**src/rtl/regfile_sb.sv**
```systemverilog
// Register file with a per-register pending-write scoreboard for decode hazard stalls.
// Optional same-cycle write-to-read forwarding is enabled by defining REGFILE_BYPASS_EN.
module regfile_sb #(
  parameter int XLEN     = 32,
  parameter int NREGS    = 8,
  parameter int ZERO_REG = 1
) (
  input  logic                     clk,
  input  logic                     rst_n,
  input  logic                     wr_en,
  input  logic [$clog2(NREGS)-1:0] wr_addr,
  input  logic [XLEN-1:0]          wr_data,
  input  logic [$clog2(NREGS)-1:0] rs1_addr,
  output logic [XLEN-1:0]          rs1_data,
  output logic                     rs1_busy,
  input  logic [$clog2(NREGS)-1:0] rs2_addr,
  output logic [XLEN-1:0]          rs2_data,
  output logic                     rs2_busy,
  input  logic                     issue_en,
  input  logic [$clog2(NREGS)-1:0] issue_rd,
  input  logic                     flush,
  output logic [$clog2(NREGS):0]   pend_cnt
);

  localparam int AW = $clog2(NREGS);
  localparam int CW = AW + 1;
  localparam bit ZR = (ZERO_REG != 0);

  logic [XLEN-1:0]  mem [NREGS];
  logic [NREGS-1:0] pending;
  logic [NREGS-1:0] pend_next;
  logic [CW-1:0]    cnt_next;

  logic wr_ok;
  logic iss_ok;
  logic cnt_inc;
  logic cnt_dec;

  // Register 0 swallows writes and issues when it is hardwired to zero.
  assign wr_ok  = wr_en && !(ZR && (wr_addr == '0));
  assign iss_ok = issue_en && !flush && !(ZR && (issue_rd == '0));

  always_comb begin
    pend_next = pending;
    if (flush) begin
      pend_next = '0;
    end else begin
      if (wr_ok)  pend_next[wr_addr]  = 1'b0;
      if (iss_ok) pend_next[issue_rd] = 1'b1;
    end
  end

  // Only the issue bit can rise and only the write bit can fall, so the count
  // moves by the net of those two transitions.
  always_comb begin
    cnt_inc = iss_ok && !pending[issue_rd];
    cnt_dec = wr_ok && pending[wr_addr] && !(iss_ok && (issue_rd == wr_addr));
    cnt_next = pend_cnt;
    if (flush) begin
      cnt_next = '0;
    end else begin
      case ({cnt_inc, cnt_dec})
        2'b10:   cnt_next = pend_cnt + CW'(1);
        2'b01:   cnt_next = pend_cnt - CW'(1);
        default: cnt_next = pend_cnt;
      endcase
    end
  end

  always_ff @(posedge clk or negedge rst_n) begin
    if (!rst_n) begin
      for (int i = 0; i < NREGS; i++) mem[i] <= '0;
      pending  <= '0;
      pend_cnt <= '0;
    end else begin
      if (wr_ok) mem[wr_addr] <= wr_data;
      pending  <= pend_next;
      pend_cnt <= cnt_next;
    end
  end

  always_comb begin
    rs1_data = mem[rs1_addr];
    rs1_busy = pending[rs1_addr];
`ifdef REGFILE_BYPASS_EN
    if (wr_ok && (wr_addr == rs1_addr)) begin
      rs1_data = wr_data;
      rs1_busy = 1'b0;
    end
`endif
    if (ZR && (rs1_addr == '0)) begin
      rs1_data = '0;
      rs1_busy = 1'b0;
    end
  end

  always_comb begin
    rs2_data = mem[rs2_addr];
    rs2_busy = pending[rs2_addr];
`ifdef REGFILE_BYPASS_EN
    if (wr_ok && (wr_addr == rs2_addr)) begin
      rs2_data = wr_data;
      rs2_busy = 1'b0;
    end
`endif
    if (ZR && (rs2_addr == '0)) begin
      rs2_data = '0;
      rs2_busy = 1'b0;
    end
  end

endmodule

```
**config.mk**
```make
export PLATFORM = ihp-sg13g2
export DESIGN_NAME = regfile_sb
export DESIGN_NICKNAME = d
export VERILOG_FILES = /design/src/rtl/regfile_sb.sv
export SDC_FILE = /design/constraint.sdc
export NUM_CORES = 1
export LEC_CHECK = 0
export BUFFER_PORTS_ARGS = -buffer_cell sg13g2_buf_2
export CAP_MARGIN = 0
export CORE_ASPECT_RATIO = 1.25
export CORE_MARGIN = 20
export CORE_UTILIZATION = 50
export CTS_CLUSTER_SIZE = 7
export DETAILED_ROUTE_END_ITERATION = 6
export HOLD_SLACK_MARGIN = 0.08
export PLACE_DENSITY = 0.69
export RECOVER_POWER = 100
export SYNTH_ARGS = -nofsm -noshare
export SYNTH_HDL_FRONTEND = slang
export SYNTH_SLANG_ARGS = --single-unit
export TNS_END_PERCENT = 30
```
**constraint.sdc**
```tcl
create_clock -name clk -period 1.5 [get_ports clk]
set_input_delay 0.3 -clock clk [delete_from_list [all_inputs] [get_ports clk]]
set_output_delay 0.3 -clock clk [all_outputs]
set_load 0.02 [all_outputs]
```
==> metrics list, run 1 <==
- Starting Density: 51.5%
* Synth Warn #: 1
* Width of the chip: 232 um
- Die area: about 0.065 mm2
- Required @ worst endpoint: between 1 and 1.5 ns
- The filler cells instantiated in the layout total 2,098.
* Power Density: 727 mW/mm2
* Weighted congestion at the end of routability-driven global placement: 0.503
- In this run the clock root is driven by a sg13g2_buf_8.
* Top library cells by usage in the layout, fill and taps aside: 304 x sg13g2_mux2_1, 236 x sg13g2_dfrbpq_1, 140 x sg13g2_buf_1, 135 x sg13g2_buf_2, 67 x sg13g2_mux4_1
- Initial antenna violation count: 0
* Setup TNS: 0 ns
* Vias per std cell: 7.02
- Global-route wire length before repair: approximately 72,000 um
- Entering global routing, the biggest net connects 9 pins.
* Maxcap violations: 0
- The finished layout holds 1,253 standard cells, fillers aside.
- In this run the biggest area consumer among cell types represents roughly 50% of the synthesized area.
- Overall via count from detail_route: 8,796
* Worst path setup slack after routing: 0.0313 ns
* Layout Area Growth over Synthesis: 19.9%
- The worst path needs around 1.5 ns of the cycle, external delays included.
- Max_slew headroom: between 80% and 90%
* Insertion delay of the later-clocked pin in the worst-skew pair: 0.30 ns
* GRT Resource Usage Total: about a tenth
* Total power: 20.2 mW
* CTS H-tree depth: 3
* Layout cell share with drive strength beyond 1: 19.1%
- For this run, the top clock speed supported by timing is 681 MHz.
- After technology mapping, the gate count stands at 1,006.
- Worst setup slack before clock tree synthesis: -0.271 ns
- Final setup violating endpoints: 0
* Detailed-route wire length per cell: 37.9 um
- Max-fanout violation count: 0
- CTS Buffer Depth: 3
- Utilization after layout: 61.7%
- After detailed routing, the number of remaining DRC violations is 0.
* Net count after synthesis: 1,055
- Portion of the post-synthesis area used by sequential elements: 49.9%
- Placed cell count: 1,198
* Outcome: completed
- Hold Path Class: input pin to register
- Post-Syn Area per Cell: 23.0 um2
- The floorplan has 62 rows.
- Cells taking the most area after synthesis: sg13g2_dfrbpq_1 50%, sg13g2_mux2_1 24%, sg13g2_mux4_1 11%
* CP Data Arrival Time: approximately 1.2 ns
- Clock tree from TritonCTS: done
- Final Max Tran Viols: 0
- In this design, the stage delay of the slowest critical-path cell is 0.16 ns.
- In the final layout, the multi-input gates occupy 0.0105 mm2.
* Number of top-level design ports: 119
- Post-CTS Hold Fix Bufs: 0
- Antenna viol nets, final: 0
- Final-report hold violation count: 0
- Static Leak: 1320 nW
- The tree built by TritonCTS fans out to 236 sinks.
- The repair_antennas step left the layout with diodes totalling 0.
- Worst clock skew: 0.00282 ns
* Most common cell after layout, fill and taps aside: sg13g2_mux2_1
* Dominant cell type by area after synthesis: sg13g2_dfrbpq_1
* Slowest stage cell, crit path: sg13g2_mux2_1
- GRT Residual Overflow: 0
* Post-synth cell types: 30
- Setup repair after global routing could not meet its margin everywhere.
- Crit path kind: input pin to output pin
* DRT Pass-1 Iters: 5
- Core outline area: 0.0450 mm2
* Number of nets in the layout: 1,297
- Storage element area: 0.0116 mm2
* Number of global-route vias before repair: roughly 9,500
- Type of origin of the critical path: input pin
* Post-detailed-placement cell area: 0.0259 mm2
* Post-route worst hold slack: 0.232 ns
- Height of the die: 281 um
* Post-synthesis instance area: 0.0232 mm2
- Aggregate routed wire length: 47,500 um
- Count of input and output buffers: 118
- Cells along the critical path: buf_16 > buf_16 > buf_2 > buf_8 > buf_8 > mux2_1 > a221oi_1 > a21oi_1 > buf_2
- Number of tap instances: 0
- Once layout is done, the placed cells without fillers occupy ~0.028 mm2.
* Worst slew pin tran: 0.309 ns
- Endpoint kind of the worst setup timing path: output pin
- In the finished design, the share of the clock period the worst path needs comes to 97.9%.
* Final HPWL DP: 35,500 um
* Worst vdd ir: 7.42 mV
- Along the worst path, the maximum fanout reaches 6.
- Buffers inserted during clock tree synthesis total 43.
* DRT iter0 DRCs: between 400 and 500
- Counting flops and latches in the post-synthesis netlist gives about 240.
- After clock tree synthesis, the clock-pin slew on the worst setup and hold paths is 0.02 ns.
[Yosys cell counts, drive strengths merged]
master and n:
nand4 1, o21ai 57, nor2b 10, inv 16
and2 4, nand2 59, a21oi 14, nor4 1
mux4 67, dfrbpq 236, buf 126, or3 2
nor3 2, a221oi 12, nor2 18, or4 1
nand2b 5, nand3b 1, xnor2 4, mux2 304
a22oi 60, nand3 4, or2 2
[repair_timing]
action                     4_1_cts  5_1_grt
setup endpoints to repair       13       18
pin swaps                        2        2
resized for setup                8       11
setup buffers                    4        1
[final cells by class]
type | count | area share (%)
Clock buffer | 49 | 7.30
Clock inverter | 1 | 0.0261
Inverter | 16 | 0.314
Multi-Input combinational cell | 628 | 37.8
Sequential cell | 236 | 41.6
Timing Repair Buffer | 323 | 12.9
[per-layer routing]
metal | wire [um] | up-vias | part of all wire, % | global-route usage (%)
Metal5 | 0 | - | 0 | 0
Metal2 | 25400 | 4161 | 54 | 24.2
Metal1 | - | 4471 | - | -
Metal4 | 1270 | 0 | 2.7 | 0.366
Metal3 | 20700 | 164 | 44 | 14.8
[worst max-delay path, delay by kind of cell]
family,cells,cell delay (ns)
buffers and inverters,6,0.50
muxes,1,0.16
AOI/OAI and AO/OA,2,0.21
[report_power, final]
part           switching [mW]  internal (mW)
logic                    1.25           1.79
registers               0.686           10.1
clock network            1.99           4.30
[worst paths after layout]
kind,from,end,slack [ns],depth (start not counted)
max in group asynchronous,rst_n,mem[17],0.29,4
min in group asynchronous,rst_n,mem[89],0.62,2
hold / removal,wr_data[17],mem[81],0.23,2
setup / recovery,rs1_addr[2],rs1_data[11],0.03,9
hold reg to reg,pending[0],pending[0],0.28,1
setup reg to reg,pending[3],pend_cnt[3],0.20,6
[state kept, by name, indices dropped and copies added (netlist names)]
register	flops
mem	224
pend_cnt	4
pending	8
[logic make-up after synthesis]
family	count (synthesis)	synth area share (%)
xor+xnor	4	0.251
mux	371	34.8
flops	236	49.9
buf+inv	142	4.77
simple gates	110	3.85
compound gates	143	6.35
(Power assumes the default switching activity.)
==> run 2, diff against run 1 <==
==> constraint.sdc (replaced) <==
create_clock -name clk -period 1.5 [get_ports clk]
set_input_delay 0.075 -clock clk [delete_from_list [all_inputs] [get_ports clk]]
set_output_delay 0.075 -clock clk [all_outputs]
set_load 0.02 [all_outputs]
==> run 2 against run 1 <==
Against the previous run:
- total power is 0.84% lower
- sequential share of layout area increased by 0.86 points
- core utilization decreased by 1.2 points
- sequential cell count stayed put
- cell count is 1.4% higher
- register-to-register slack improved by 0.04 ns
- count of clock-buffer cells in the layout did not move
- combinational power fell by 5%
- worst setup slack better by 0.084 ns
- clock skew increased by 0.0019 ns
- critical path depth is the same
- wire length shrank 1.3%
==> metrics list, run 2 (synthesis results as in run 1) <==
- Critical path fanouts, max: 8
- Initial antenna violation count: 0
* Power Density: 735 mW/mm2
- Adding up every negative setup slack in the final design gives 0 ns.
- Width of the chip: 232 um
- Endpoint of the worst hold path: pending[1]
- WL Metal2: 25,400 um
- For this configuration, the core starts out at a cell density of 51.5%.
* Clock Sinks: around 240
- The number of max-fanout violations in the final report came to 0.
- Maxcap violations: 0
- Clock-pin slew was measured on the worst setup and hold paths at approximately 0.020 ns.
- The die covers 0.0652 mm2.
- Count of input and output buffers: 118
- Global-route wire length before repair: 71,300 um
- Type of origin of the critical path: input pin
* Placed cell count: 1,184
- Worst slew pin tran: 0.361 ns
- The flow ran to the end, and the final reports show no timing, DRC or antenna violations.
- Core outline area: about 0.045 mm2
* Int Power: 16.1 mW
- Register-to-Register Path Depth: 6
- Pin count of the biggest net entering global routing: 9
- Launch point of the worst path: rs1_addr[2]
- At the end of the flow the core is filled with cells to 60.4%.
- Number of flip-flops under the largest register name: 224
- Number of tap instances: 0
* Diode count: 0
* Final HPWL DP: around 35,000 um
- The worst hold path belongs to the class input pin to register.
- Detailed-route wire length per cell: 36.8 um
- Of the cells placed in the final design, the portion with a size suffix greater than 1 is 10.3%.
- R2R Setup Slk: 0.24 ns
* CP Data Arrival Time: 1.31 ns
- Routability-driven placement finished with a final weighted congestion of 0.501.
- Summed over all layers, the global routing overflow is 0.
- Overall via count from detail_route: ~8,800
- CTS built an H-tree with a depth of 3.
* Max_slew headroom: 85.6%
- The library cell used most frequently in the layout, excluding fill and tap cells, is sg13g2_mux2_1.
- After clock tree synthesis, the setup repair step added 0 buffers.
* Height of the die: about 280 um
* Startpoint of the lowest-slack register-to-register path: pending[6]
- Final Critical Period: 1.38 ns
- Metal3 routed wirelength: approximately 20,000 um
* Worst vdd ir: 13.2 mV
- Vias per std cell: a little under 7
- The largest registers in the layout are mem (224), pending (8), pend_cnt (4).
- Summed over all layers, the routed wires come to 46,800 um.
* Cells along the critical path: buf_2 > buf_8 > buf_2 > buf_2 > buf_2 > mux4_1 > nand2_1 > o21ai_1 > buf_1
- The critical path is of the input pin to output pin type.
* Top library cells by usage in the layout, fill and taps aside: 304 x sg13g2_mux2_1, 236 x sg13g2_dfrbpq_1, 227 x sg13g2_buf_1, 70 x sg13g2_buf_2, 67 x sg13g2_mux4_1
* Proportion of power drawn by flip-flops and latches: 54.0%
* Final Max Tran Viols: 0
- In this run the critical register-to-register path is captured at pend_cnt[3].
- For this run, design rule violations remaining after detail routing come to 0.
* GRT Resource Usage Total: under 10%
- CTS Buffer Depth: 3
- The analysis attributes to net switching a power of 3.89 mW.
- Pin placement for this block handled 119 I/O pins.
- Final-report hold violation count: 0
- Static timing analysis puts the maximum clock frequency at slightly above 700 MHz.
- Final standard cell count with taps included and fillers excluded: 1,271
- By instance count, the cell type seen most on the critical path is sg13g2_buf_2.
* WL Metal4: just over 900 um
- In this design, the stage delay of the slowest critical-path cell is 0.27 ns.
- The detail route stage leaves a number of antenna-violating nets equal to 0.
- Clock tree synthesis inserted a total of 43 buffers.
- Combinational cell fraction of total power: between 10% and 20%
- Across all hold checks on the routed design, the worst slack comes to 0.108 ns.
- The register with the most flip-flops in the final layout is mem.
- Clock tree from TritonCTS: done
* Final setup violating endpoints: 0
* Number of nets in the layout: 1,315
- In this run the most critical hold path is launched from issue_en.
- Required @ worst endpoint: 1.42 ns
- Endpoint kind of the worst setup timing path: output pin
- The analysis attributes to cell leakage a power of 1330 nW.
- Number of global-route vias before repair: about 9,600
- DRT Pass-1 Iters: 5
- Number of cells on the worst hold path: 4
- The tree is rooted in a sg13g2_buf_8.
* Metal3 track utilization from global routing: 14.6%
- The initialized floorplan defines 62 standard-cell rows.
- Clock network fraction of total power: about a third
* Unrepaired setup endpoints after global routing: false
* Period utilization: 92.3%
* Grt peak-use layer: Metal2
* Insertion delay of the later-clocked pin in the worst-skew pair: 0.30 ns
- Global-route track usage on Metal2: ~24%
* Slowest stage cell, crit path: sg13g2_mux4_1
- Summing internal, switching and leakage power gives 20.0 mW.
- Layout Area Growth over Synthesis: 17.5%
* Worst clock skew: 0.00476 ns
- In this run switching power makes up 19.4% of total power.
- Metal4 Use GR: 0%
- DRT iter0 DRCs: 473
run 2: changes by cell type in the layout (fill, tap and decap cells not counted):
cell                  change
sg13g2_buf_2             -65
sg13g2_dlygate4sd3_1     +37
sg13g2_buf_16            -12
sg13g2_buf_1             +87
sg13g2_nor2b_1            +2
sg13g2_buf_8             -26
sg13g2_nor2b_2            -2
sg13g2_buf_4              -3
run 2: metrics by stage:
step	setup WS (ns)	cell area (um2)
final	0.115	27200
after global routing	0.0355	27200
after CTS	0.0160	27500
after detailed placement	0.0235	24900
after global placement	0.221	24900
after floorplan	0.338	23200
run 2: worst max-delay path: cells and delay by family:
family	cells	cell delay (ns)
and+or+nand+nor	1	0.05
muxes	1	0.27
buffers and inverters	6	0.83
AOI/OAI and AO/OA	1	0.08
run 2: worst max path at each step:
stage,end,slack (ns),depth (start not counted)
2_1_floorplan,pend_cnt[3],0.34,6
3_3_place_gp,rs1_data[13],0.22,7
3_5_place_dp,rs1_data[19],0.02,9
4_1_cts,rs1_data[19],0.02,9
5_1_grt,rs1_data[30],0.04,7
6_report,rs1_data[19],0.12,9
run 2: power by group through the flow:
stage / clock network, mW / logic, mW / registers [mW]
after floorplan: 0 / 2.15 / 10.6
after global placement: 0 / 2.89 / 10.8
after detailed placement: 0 / 2.94 / 10.9
after CTS: 6.32 / 3.02 / 10.8
after global routing: 6.55 / 3.15 / 10.9
final: 6.29 / 2.90 / 10.8
run 2: layout make-up:
class | instances | area (um2)
clock buffers | 49 | 2030
clock inverters | 1 | 7.26
fillers | 2183 | 17800
inverters | 16 | 87.1
multi-input cells | 628 | 10500
flip-flops and latches | 236 | 11600
repair buffers | 341 | 3020
run 2: timing repair:
| action | CTS | global route |
|---|---|---|
| hold endpoints to repair | 230 | 0 |
| hold buffers | 37 | 0 |
| gates resized for setup | 0 | 1 |
| setup endpoints to repair | 0 | 4 |
run 2: per-layer routing:
layer,vias up,share of wire (%)
Metal1,4508,-
Metal2,4132,54
Metal3,122,44
Metal4,0,2.0
Metal5,-,0
==> run 3, diff against run 2 <==
CTS_CLUSTER_SIZE = unset   (was 7)
PLACE_DENSITY = 0.72   (was 0.69)
==> run 3 against run 2 <==
Against the previous run:
- non-clock buffer count fell by 7
- cell count shrank 1.2%
- sequential share of layout area increased by 0.61 points
- critical path depth decreased by 1
- largest power group unchanged
- core utilization down 0.86 points
- critical endpoint is now pend_cnt[2]
- register-to-register slack worse by 0.03 ns
- total power shrank 4.6%
- count of clock-buffer cells in the layout down 8
- worst hold slack gained 0.0046 ns
- die area unchanged
- combinational power barely moved
==> metrics list, run 3 (synthesis results as in run 1) <==
- The run finished with clean final reports.
- The kind of cell with the highest combined delay along the critical path is buffers and inverters.
- STA classifies the critical path startpoint as an input pin.
* Period utilization: between 90 and 100%
* CTS H-tree depth: 3
- The detailed router finished its first iteration with roughly 530 violations.
- Net Sw Power: 3.73 mW
- CTS Buffer Depth: 3
- In the final routing, the length of wire on Metal2 measures 24,600 um.
- The detail route stage leaves a number of antenna-violating nets equal to 0.
- Metal3 routed wirelength: 20,400 um
- Clock-pin slew was measured on the worst setup and hold paths at 0.02 ns.
- The worst setup path is of the input pin to register kind.
- Insertion delay of the later-clocked pin in the worst-skew pair: around 0.29 ns
* Height of the die: 281 um
- After detailed routing, the number of vias per cell comes to 7.06.
- # rows: 62
- Proportion of power drawn by flip-flops and latches: between 50% and 60%
* Switching Share: 19.5%
- Pin count of the biggest net entering global routing: 9
- Combinational cell fraction of total power: around 15%
- The via count of the first global-routing pass came to between 9,000 and 10,000.
* Total DRC errors in the routed layout: 0
- The flow inserted 0 tap cells.
- Setup repair after global routing left no endpoint under its margin.
- Detailed-route wire length per cell: 37.0 um
- GRT Resource Usage Total: under 10%
- Subtracting the final worst setup slack from the clock period gives about 1.4 ns.
- For this run the aggregate overflow at the end of global routing stands at 0.
* Clock tree from TritonCTS: done
- Layout Area Growth over Synthesis: 15.8%
- Count of input and output buffers: 118
* Leading registers by flop count: mem (224), pending (8), pend_cnt (4)
* Int Power: roughly 15 mW
* Endpoint kind of the worst setup timing path: register
- Core outline area: 0.0450 mm2
- The congestion estimate from routability-driven global placement came to 0.509.
- The number of pins exceeding their max-slew limit in the final report came to 0.
- Final-report hold violation count: 0
- Starting Density: 51.5%
- The worst pin sits at a relative slew slack of a little under nine tenths.
- In the post-route analysis, the smallest setup slack over all paths is 0.145 ns.
* # resized after CTS: 0
- Setup TNS: 0 ns
* Clock Sinks: 236
* Number of top-level design ports: 119
- WL Metal4: around 1400 um
- DRT Pass-1 Iters: 4
* Cell mode on critical path: sg13g2_mux2_1
* Layout cell share with drive strength beyond 1: approximately a tenth
* Hold Path Class: input pin to register
- The number of max-fanout violations in the final report was 0.
* Worst slew pin tran: 0.345 ns
- Critical path fanouts, max: 8
* Slowest stage cell, crit path: sg13g2_dlygate4sd3_1
* Cells along the critical path: dlygate4sd3_1 > buf_1 > xnor2_1 > nand3b_1 > nor4_1 > or3_1 > mux2_1 > mux2_1
* Required @ worst endpoint: 1.68 ns
- Final setup violating endpoints: 0
* Overall via count from detail_route: 8,868
- Top library cells by usage in the layout, fill and taps aside: 304 x sg13g2_mux2_1, 236 x sg13g2_dfrbpq_1, 214 x sg13g2_buf_1, 75 x sg13g2_buf_2, 67 x sg13g2_mux4_1
- Worst vdd ir: 7.46 mV
- The wire-length estimate of the detail-placed layout is between 30,000 and 40,000 um.
- Power Density: about 700 mW/mm2
* Longest individual stage delay on the worst path: 0.34 ns
- The die covers 0.0652 mm2.
- Ranked by flip-flop count, first place goes to mem.
- The first global-routing pass estimated 71,400 um of wire.
- In this run the horizontal extent of the chip is 232 um.
- The number of antenna violations at the first check in global routing was 0.
- Post-CTS timing repair inserted 0 buffers for setup.
- Clock tree synthesis inserted a total of 39 buffers.
- Clock network fraction of total power: 28.2%
- Maxcap violations: 0
- The tree is rooted in a sg13g2_buf_8.
- For this run, the top clock speed supported by timing is 738 MHz.
* Worst setup slack before clock tree synthesis: between 0.15 and 0.2 ns
* Number of flip-flops under the largest register name: roughly 220
* Static Leak: 1340 nW
- Aggregate routed wire length: about 46,000 um
- Worst clock skew: 0.00119 ns
- Data on the critical path arrives at its endpoint at 1.53 ns.
* Number of nets in the layout: 1,304
- The number of antenna diodes in the final layout is 0.
- Buffers and inverters on the worst path: 2
- The library cell used most frequently in the layout, excluding fill and tap cells, is sg13g2_mux2_1.
==> run 3: cell types whose count changed in the layout (fill, tap and decap cells not counted), sizes merged <==
cell	previous run	this run
buf	353	339
dlygate4sd3	37	36
==> run 3: final timing paths <==
check	startpoint	to	slack, ns	depth (start not counted)
max	issue_rd[1]	pend_cnt[2]	0.15	8
min	issue_en	pending[1]	0.11	4
max reg2reg	pending[4]	pend_cnt[3]	0.21	6
min reg2reg	pending[0]	pending[0]	0.28	1
max in group asynchronous	rst_n	mem[207]	0.18	5
min in group asynchronous	rst_n	pend_cnt[0]	0.55	2
==> run 3: final cells by class <==
cell class,instances,area [um2]
clock buffer,41,1660
multi-input combinational,628,10500
fill,2217,18200
inverter,16,87.1
clock inverter,1,10.9
timing repair buffer,334,3000
sequential,236,11600
==> run 3: worst min-delay path: cells and delay by family <==
kind	cells	cell delay [ns]
AO/OA/AOI/OAI	1	0.07
AND/OR/NAND/NOR	2	0.15
buffers and inverters	1	0.07
==> run 3: routing by layer <==
metal | vias to the layer above | global-route usage, % | share of wire (%)
Metal1 | 4479 | - | -
Metal2 | 4173 | 24.2 | 53
Metal3 | 216 | 14.7 | 44
Metal4 | 0 | 0.0271 | 3.0
Metal5 | - | 0 | 0
==> run 3: power groups by stage <==
stage,registers (mW),clock network [mW],logic (mW)
finish,10.8,5.39,2.90
floorplan,10.6,0,2.15
CTS,10.8,5.43,3.01
global route,10.9,5.67,3.15
detailed placement,10.9,0,2.93
global placement,10.8,0,2.89
==> run 3: metrics by stage <==
stage	cell area, um2	power (mW)	hold slack (ns)	std cells	utilization (%)
after global placement	24900	13.7	0.278	1178	55.2
after global routing	26800	19.7	0.110	1256	59.6
after floorplan	23200	12.8	0.172	1006	-
after CTS	27100	19.2	0.0903	1256	60.3
after detailed placement	24900	13.8	0.274	1178	55.2
final	26800	19.1	0.113	1256	59.6
==> run 3: timing repair <==
item                       CTS  global route
hold endpoints to repair   228             0
hold buffers                36             0
setup endpoints to repair    0             0
